## src/rtl/xor_event_logger.sv

```systemverilog
// Counts rising edges of the A/B XOR bits over windows of WIN enabled cycles and queues {A_cnt, B_cnt} records in a FWFT FIFO.
// Build option: define XOR_EVENT_LOGGER_SAT_EN to make the edge counters saturate instead of wrapping.
module xor_event_logger #(
  parameter int CNT_W = 8,
  parameter int WIN   = 16,
  parameter int DEPTH = 4
) (
  input  logic                     Clock,
  input  logic                     Reset,
  input  logic                     A_xor_in,
  input  logic                     B_xor_in,
  input  logic                     Enable_in,
  input  logic                     Rec_ready_in,
  output logic                     Rec_valid_out,
  output logic [2*CNT_W-1:0]       Rec_data_out,
  output logic [$clog2(DEPTH):0]   Level_out,
  output logic                     Overflow_out
);

  localparam int PTR_W = $clog2(DEPTH);
  localparam int LVL_W = PTR_W + 1;
  localparam int WIN_W = $clog2(WIN);

  function automatic logic [CNT_W-1:0] cnt_step(input logic [CNT_W-1:0] cnt, input logic rise);
`ifdef XOR_EVENT_LOGGER_SAT_EN
    cnt_step = (rise && (cnt != {CNT_W{1'b1}})) ? cnt + 1'b1 : cnt;
`else
    cnt_step = rise ? cnt + 1'b1 : cnt;
`endif
  endfunction

  logic               a_q, b_q;
  logic [CNT_W-1:0]   a_cnt, b_cnt;
  logic [WIN_W-1:0]   win_cnt;
  logic [2*CNT_W-1:0] mem [DEPTH];
  logic [PTR_W-1:0]   rd_ptr, wr_ptr;
  logic [LVL_W-1:0]   level;
  logic               overflow;

  logic               rise_a, rise_b, win_end, pop, push_ok;
  logic [CNT_W-1:0]   a_next, b_next;
  logic [2*CNT_W-1:0] rec;

  // Edge detect, count update and push/pop decisions for this cycle
  always_comb begin
    rise_a  = A_xor_in & ~a_q;
    rise_b  = B_xor_in & ~b_q;
    a_next  = cnt_step(a_cnt, rise_a);
    b_next  = cnt_step(b_cnt, rise_b);
    rec     = {a_next, b_next};
    win_end = Enable_in && (win_cnt == WIN_W'(WIN - 1));
    pop     = (level != '0) && Rec_ready_in;
    push_ok = win_end && ((level < LVL_W'(DEPTH)) || pop);
  end

  always_ff @(posedge Clock) begin
    if (Reset) begin
      a_q      <= 1'b0;
      b_q      <= 1'b0;
      a_cnt    <= '0;
      b_cnt    <= '0;
      win_cnt  <= '0;
      rd_ptr   <= '0;
      wr_ptr   <= '0;
      level    <= '0;
      overflow <= 1'b0;
    end else begin
      a_q <= A_xor_in;
      b_q <= B_xor_in;
      if (Enable_in) begin
        if (win_end) begin
          a_cnt   <= '0;
          b_cnt   <= '0;
          win_cnt <= '0;
        end else begin
          a_cnt   <= a_next;
          b_cnt   <= b_next;
          win_cnt <= win_cnt + 1'b1;
        end
      end
      if (pop) rd_ptr <= rd_ptr + 1'b1;
      if (push_ok) wr_ptr <= wr_ptr + 1'b1;
      case ({push_ok, pop})
        2'b10:   level <= level + 1'b1;
        2'b01:   level <= level - 1'b1;
        default: level <= level;
      endcase
      if (win_end && !push_ok) overflow <= 1'b1;
    end
  end

  // Storage needs no reset: the pointers and level define which slots are live.
  // When full with a simultaneous pop, wr_ptr equals rd_ptr and the popped slot is reused.
  always_ff @(posedge Clock) begin
    if (push_ok) mem[wr_ptr] <= rec;
  end

  assign Rec_valid_out = (level != '0);
  assign Rec_data_out  = Rec_valid_out ? mem[rd_ptr] : '0;
  assign Level_out     = level;
  assign Overflow_out  = overflow;

endmodule

```

## config.mk

```make
export PLATFORM = asap7
export DESIGN_NAME = xor_event_logger
export DESIGN_NICKNAME = d
export VERILOG_FILES = /design/src/rtl/xor_event_logger.sv
export SDC_FILE = /design/constraint.sdc
export NUM_CORES = 1
export LEC_CHECK = 0
export BUFFER_PORTS_ARGS = -buffer_cell BUFx2_ASAP7_75t_R
export CAP_MARGIN = 20
export CORE_MARGIN = 1
export CORE_UTILIZATION = 44
export CORNER = TC
export CTS_BUF_LIST = BUFx16f_ASAP7_75t_R
export DETAILED_ROUTE_END_ITERATION = 10
export PLACE_DENSITY_LB_ADDON = 0.12
export REMOVE_ABC_BUFFERS = 1
export SYNTH_ARGS = -nofsm -noshare
export SYNTH_HDL_FRONTEND = slang
export SYNTH_SLANG_ARGS = --single-unit
export TNS_END_PERCENT = 30
```

## constraint.sdc

```tcl
# times in ps, capacitances in fF
create_clock -name Clock -period 270 [get_ports Clock]
set_input_delay 54 -clock Clock [delete_from_list [all_inputs] [get_ports Clock]]
set_output_delay 54 -clock Clock [all_outputs]
set_load 0.5 [all_outputs]
```

======== Word-level counts from Yosys, hierarchy flattened ========
Memory sizes are Yosys's and may differ from the RTL's. A register that Yosys moved wholly into a read port is not among the register bits.
Index checks and enable logic that the tools add are counted.
word-level totals
  output and inout port bits .............. 21
  register bits after elaboration ......... 30
  logic and storage cells ................. 44
  memory bits (writable) .................. 64
  memories ................................ 1
memories
  memory  depth  bits a word  rd ports  clocked after Yosys merged registers in  write ports  line  source
  mem     4      16           1         1                                        1            35    logic [2*CNT_W-1:0] mem [DEPTH];
operators by class
  eq/ne operators ......................... 3
  reductions and logical operators ........ 8
  bitwise operators ....................... 4
  add/sub/neg operators ................... 7
  mux-type cells .......................... 11
  order comparisons ....................... 1
operator list
  cell                                               count
  two-way mux 8 bit                                  4
  adder 8 x 1 -> 8 bit, second input constant        2
  two-way mux 16 bit                                 1
  one-hot mux 3 bit (2 select lines)                 1
  adder 2 x 1 -> 2 bit, second input constant        2
  adder 4 x 1 -> 4 bit, second input constant        1
  == test 4 bit, second input constant               1
  logical AND 1 bit                                  4
  two-way mux 2 bit                                  2
  two-way mux 4 bit                                  1
  adder 3 x 1 -> 3 bit, second input constant        1
  less-than comparator 3 bit, second input constant  1
  nonzero test 3 bit                                 1
  subtractor 3 x 1 -> 3 bit, second input constant   1
  bitwise AND 1 bit                                  2
  == test 2 x 1 -> 1 bit, second input constant      1
  == test 2 bit, second input constant               1
  two-way mux 1 bit                                  2
  inverter 1 bit                                     2
  nonzero test 2 bit                                 1
  zero test 1 bit                                    1
  logical OR 1 bit                                   1

======== Longest topological paths before layout ========
Gate-level depths: netlist of the first run.
  depth after elaboration ................. 6
  mapped depth ............................ 7
  depth with buffers taken out ............ 4

======== Worst setup path after synthesis of the first run ========
OpenSTA, ideal clock, no wires.
  path kind ............................... flip-flop to flip-flop
  start point ............................. register win_cnt[2]
  end point ............................... memory mem[2][10] (netlist bit)
  required time ........................... 248.8 ps
  arrival ................................. 256.6 ps
  path slack .............................. -7.8 ps
  stages on the path, launching flop included .. 7
  cells stage by stage .................... DFFHQNx1 -> OR3x1 -> OR5x1 -> BUFx6f -> BUFx6f -> OR4x1 -> OAI21x1
on the way
  longest elaborated chain between the ends .. 5
RTL lines
  what                                     line  source
  start: declaration                       34    logic [WIN_W-1:0] win_cnt;
  start signal: assignment                 78    win_cnt <= win_cnt + 1'b1;
  == test 4 bit                            51    win_end = Enable_in && (win_cnt == WIN_W'(WIN - 1));
  logical AND 1 bit                        51
  logical AND 1 bit                        53    push_ok = win_end && ((level < LVL_W'(DEPTH)) || pop);
  two-way mux 1 bit                        95    if (push_ok) mem[wr_ptr] <= rec;
  two-way mux 1 bit (not written as such)  95
  end: declaration                         35
Every way passes these cells.

==> impl_metrics.ini, run 1 <==
[cts]
htreeDepth = 3
clk-insertion-delay-late_ps = 49
clock_sinks = 96
clk_pin_slew_ps = 12
clock_path_buffers = 2
cts-buffers-inserted = 9
ctsHoldBuffers = 0
clockRootBuffer = BUFx16f
tritoncts = done

[placement]
port_buffers = 26
place_area_um2 = 82.51
post-place-cells = 678
gp_congestion = 0.5578
post-place-ws_ps = 4.530
dp_hpwl_um = 1075

[floorplanning]
die_h_um = 15.17
ios = 27
core-area_um2 = 170.1
die_x_um = 15.17
fp-row-count = 48
die_area_um2 = 230.0
initial_core_util = 0.4485

[sta]
setup_slack_ps = -41.16
whs_ps = 29.69
post-route-period-util = 1.152
finalSetupTns_ps = -592.8
fin_worst_skew_ps = 4.882
grt_setup_unrepaired = yes
fmax_ghz = 3.214
final.min_clock_period_ps = 311.2
relSlewSlack = 0.6672
drv_slew = 0
finalSetupViolations = 16
hold_viol = 0
tightest_slew_ps = 106.5

[worst_hold_path]
hold_depth = 2
min_from = A_xor_in
hp-class = in -> reg

[yosys]
seq_area_frac_synth = 0.3670
ys_ff_latch = 96
post_synth.cell_area_avg_um2 = 0.1379
syn_area_um2 = 76.27
async_flop_share = 0
synthTopCellsByArea = DFFHQNx1 37%, OA31x2 6.6%, OA211x2 5.4%, OAI21x1 5.4%, AOI21x1 4.9%
synth_cells = 553
ys_warn_count = 1
ys.flop_type = DFFHQNx1
netlist.area_leader.share = 0.3670
synth_cell_types = 34
yosysTopAreaCell = DFFHQNx1

[setup_path]
reg2reg_slack_ps = 9
arrival_ps = 257
crit_fanout = 16
worst_r2r_startpoint = win_cnt[1]$_SDFFE_PP0P_
startpoint_type = flip-flop
crit_chain = BUFx6f > BUFx16f > NAND2x1 > OA211x2 > OA21x2 > BUFx2
worstSetupPathType = reg -> out
end_kind = primary output
r2r_cells = 6
critical-path-max-stage-delay_ps = 67
cp_slowest_cell = DFFHQNx2
required_ps = 216

[finish]
fin_nets = 604
n_fill_cell = 861
fin_cells = 699
antenna_cells = 0
fin_util = 0.5142
drive_gt1_frac = 0.4196
final_cell_area_um2 = 87.45
area_growth_pct = 14.66

[status]
outcome = finished with violations
violations = negative setup slack

[global_routing]
grt-ovfl-total = 0
track_usage = 0.08600
grt_pass1_wl_um = 2487
grt_max_degree = 65
grt_pass1_vias = 4846

[route]
antenna_left = 0
drc = 0
avgViaCountPerCell = 7.403
routed_wl_um = 1614
wl_per_cell_um = 2.309
dr.pass1.iters = 4
vias = 5175
drtIter0Drc = 117

[pwr]
power_mw = 0.8628
leakage_nw = 95.49
peakVddDrop_mv = 4.153
pwr_density_cell_nw_per_um2 = 9866

[job]
cap_violations = 0
[report_power, final]
part	leakage [nW]	internal, mW	total (mW)	switching, mW
logic	69.7	0.0119	0.0300	0.0180
clock network	4.96	0.235	0.403	0.168
registers	20.8	0.427	0.430	0.00268
total	95.5	0.674	0.863	0.189
[layout make-up]
type / instances / area [µm²] / share of cell area
Clock buffer: 9 / 2.887 / 0.03301
Clock inverter: 7 / 0.4082 / 0.004668
Inverter: 62 / 2.726 / 0.03118
Multi-Input combinational cell: 351 / 42.34 / 0.4842
Sequential cell: 96 / 28.02 / 0.3204
Tap cell: 96 / 2.799 / 0.03201
Timing Repair Buffer: 78 / 8.267 / 0.09453
[worst paths after layout]
path,endpoint
max,Rec_data_out[8]
min,a_q$_SDFF_PP0_
max reg2reg,mem[1][11]$_DFFE_PP_
min reg2reg,mem[3][0]$_DFFE_PP_
[state kept, by name, indices dropped and copies added (netlist names), 2 cells and up, named ones only]
signal,flops
mem,64
a_cnt,8
b_cnt,8
win_cnt,4
Level_out,3
rd_ptr,2
wr_ptr,2
[cell usage after synthesis (3+ instances only)]
| cell type | count |
|---|---|
| AO31x2 | 15 |
| OR5x1 | 10 |
| OA211x2 | 35 |
| AO33x2 | 4 |
| AND4x1 | 5 |
| AND2x2 | 10 |
| OA31x2 | 23 |
| AND3x1 | 15 |
| OAI21x1 | 35 |
| NAND2x1 | 42 |
| OR3x1 | 20 |
| XNOR2x2 | 7 |
| BUFx2 | 32 |
| XOR2x2 | 3 |
| OR4x1 | 15 |
| AND5x1 | 3 |
| OA21x2 | 35 |
| NOR3x1 | 3 |
| NOR2x1 | 3 |
| AO21x1 | 14 |
| INVx1 | 62 |
| DFFHQNx1 | 96 |
| BUFx6f | 4 |
| OR2x2 | 15 |
| BUFx3 | 7 |
| AOI21x1 | 32 |
[cells in the final DEF, fill, tap and decap left out, types with 20 or more instances in the layout]
| master | netlist | final |
|---|---|---|
| DFFHQNx1 | 96 | 94 |
| OA21x2 | 35 | 35 |
| AOI21x1 | 32 | 32 |
| OR3x1 | 20 | 20 |
| BUFx3 | 7 | 36 |
| OA211x2 | 35 | 35 |
| BUFx2 | 32 | 25 |
| OAI21x1 | 35 | 35 |
| NAND2x1 | 42 | 37 |
| INVx1 | 62 | 61 |
| OA31x2 | 23 | 23 |
[worst max-delay path: cells and delay by family, from the launching register on]
| kind | cells | cell delay (ps) |
|---|---|---|
| AOI/OAI and AO/OA | 2 | 62 |
| buffers and inverters | 3 | 67 |
| DFF | 1 | 67 |
| and+or+nand+nor | 1 | 10 |
[cell families after synthesis]
group / share of synthesized area
XOR/XNOR: 0.02103
AO/OA/AOI/OAI: 0.3474
flip-flops: 0.3670
AND/OR/NAND/NOR: 0.1812
buffers and inverters: 0.08335
[what timing repair did]
item                                    4_1_cts  5_1_grt
cloned                                        0        3
setup buffers                                 0        2
endpoints found under the hold margin         0        0
pin swaps                                     0       19
endpoints found under the setup margin       17       17
resized for setup                             2        8
[metal layers]
| layer | vias up | global-route usage | wire (µm) |
|---|---|---|---|
| M6 | 0 | 0 | 0 |
| M5 | 0 | 0.02047 | 29 |
| M2 | 2895 | 0.2042 | 676 |
| M3 | 201 | 0.1753 | 799 |
| M1 | 2055 | - | - |
| M7 | - | 0 | 0 |
| M4 | 24 | 0.01656 | 108 |
No activity file was read; power rests on OpenSTA's default activity.
==> run 2: changes to the inputs <==
--- a/config.mk
+++ b/config.mk
@@ -7,6 +7,7 @@
 export LEC_CHECK = 0
 export BUFFER_PORTS_ARGS = -buffer_cell BUFx2_ASAP7_75t_R
 export CAP_MARGIN = 20
+export CORE_ASPECT_RATIO = 1.5
 export CORE_MARGIN = 1
 export CORE_UTILIZATION = 44
 export CORNER = TC
==> run 2 against run 1 <==
The run still ends with negative setup slack unresolved. Highest routed layer unchanged. Critical path depth is the same. Worst setup slack improved by 9.0 ps. Clock-buffer cell count rose by 1. First-iteration DRC count is 20% higher. Global-route usage hardly changed. Sequential power hardly changed. Sequential share of layout area decreased by 0.11 points. Fmax increased by 3.0%. Clock power up 12%.
==> impl_metrics.ini, run 2 (synthesis results as in run 1) <==
[status]
outcome = finished with violations
violations = negative setup slack

[placement]
place_area_um2 = 83.00
dp_hpwl_um = 1143
post-place-ws_ps = 11.32
post-place-cells = 703
port_buffers = 26
gp_congestion = 0.5403

[job]
cap_violations = 0

[cts]
clockRootBuffer = BUFx16f
clock_path_buffers = 2
clk_pin_slew_ps = 14
htreeDepth = 3
ctsHoldBuffers = 0
cts-buffers-inserted = 9
tritoncts = done
clk-insertion-delay-late_ps = 50
clock_sinks = 96

[global_routing]
grt_pass1_wl_um = 2519
grt_max_degree = 50
grt-ovfl-total = 0
grt_pass1_vias = 4941
track_usage = 0.08563

[setup_path]
crit_family = buffers and inverters
end_kind = primary output
crit_chain = BUFx6f > BUFx12f > NAND2x1 > OA211x2 > OA21x2 > BUFx2
startpoint_type = flip-flop
critPathBufInv = 3
crit_fanout = 19
critical-path-max-stage-delay_ps = 56
worstSetupPathType = reg -> out
required_ps = 216
cp_slowest_cell = DFFHQNx2
arrival_ps = 248

[sta]
fmax_ghz = 3.309
hold_viol = 0
finalSetupViolations = 16
finalSetupTns_ps = -465.8
grt_setup_unrepaired = yes
whs_ps = 28.52
post-route-period-util = 1.119
tightest_slew_ps = 119.1
final.min_clock_period_ps = 302.2
drv_slew = 0
fin_worst_skew_ps = 4.570
relSlewSlack = 0.6277
setup_slack_ps = -32.18

[finish]
area_growth_pct = 15.04
final_cell_area_um2 = 87.74
n_fill_cell = 881
final_cell_mix = 94 x DFFHQNx1, 62 x INVx1, 42 x NAND2x1, 36 x BUFx3
drive_gt1_frac = 0.4070
fin_util = 0.5152
largest_reg_flops = 64
mostFrequentLayoutCell = DFFHQNx1
fin_nets = 603
antenna_cells = 0
top_register = mem
fin_cells = 720
reg_top3 = mem (64), a_cnt (8), b_cnt (8)

[route]
vias = 5103
drc = 0
avgViaCountPerCell = 7.088
dr.pass1.iters = 3
antenna_left = 0
drtIter0Drc = 140
wl_per_cell_um = 2.194
routed_wl_um = 1580

[worst_hold_path]
hp-class = in -> reg

[floorplanning]
die_x_um = 12.75
fp-row-count = 59
ios = 27
initial_core_util = 0.4478
core-area_um2 = 170.3
die_h_um = 18.12
die_area_um2 = 231.1

[pwr]
power_mw = 0.9113
pwr_density_cell_nw_per_um2 = 10390
leakage_nw = 92.95
peakVddDrop_mv = 4.377
## run 2: cell types whose count changed in the layout (fill, tap and decap cells not counted), moves of 2 or more
cell          previous run  this run
NAND2x1                 37        42
CKINVDCx5p33             0         2
INVx3                    0         3
INVx2                    8         0
NAND2x2                  5         0
## run 2: power by group
group | switching (mW) | internal (mW) | total, mW
logic | 0.0181 | 0.0117 | 0.0298
registers | 0.00240 | 0.426 | 0.429
clock network | 0.186 | 0.266 | 0.453
## run 2: what timing repair did
| item | CTS | global route |
|---|---|---|
| endpoints found under the setup margin | 16 | 17 |
| setup buffers | 1 | 0 |
| gates resized for setup | 6 | 2 |
| cloned | 0 | 0 |
## run 2: worst paths after layout
| check | cells past startpoint | slack (ps) | end | startpoint |
|---|---|---|---|---|
| hold reg to reg | 1 | 51 | mem[2][9]$_DFFE_PP_ | mem[2][9]$_DFFE_PP_ |
| hold / removal | 2 | 29 | a_q$_SDFF_PP0_ | A_xor_in |
| setup reg to reg | 6 | 12 | mem[3][13]$_DFFE_PP_ | win_cnt[1]$_SDFFE_PP0P_ |
| setup / recovery | 6 | -32 | Rec_data_out[2] | flip-flop |
## run 2: routing by layer
metal / part of all wire / GRT usage / routed length, µm
M4: 0.063 / 0.01424 / 100
M7: 0 / 0 / 0
M5: 0.019 / 0.02094 / 30
M6: 0 / 0 / 0
M2: 0.37 / 0.1813 / 587
M3: 0.55 / 0.1957 / 862
## run 2: final cells by class
| cell class | instances | area (µm²) | share of cell area |
|---|---|---|---|
| Tap cell | 118 | 3.441 | 0.03922 |
| Multi-Input combinational cell | 351 | 41.92 | 0.4777 |
| Clock inverter | 6 | 0.9769 | 0.01113 |
| Sequential cell | 96 | 28.02 | 0.3194 |
| Clock buffer | 10 | 3.208 | 0.03656 |
| Inverter | 62 | 2.712 | 0.03091 |
| Timing Repair Buffer | 77 | 7.465 | 0.08508 |
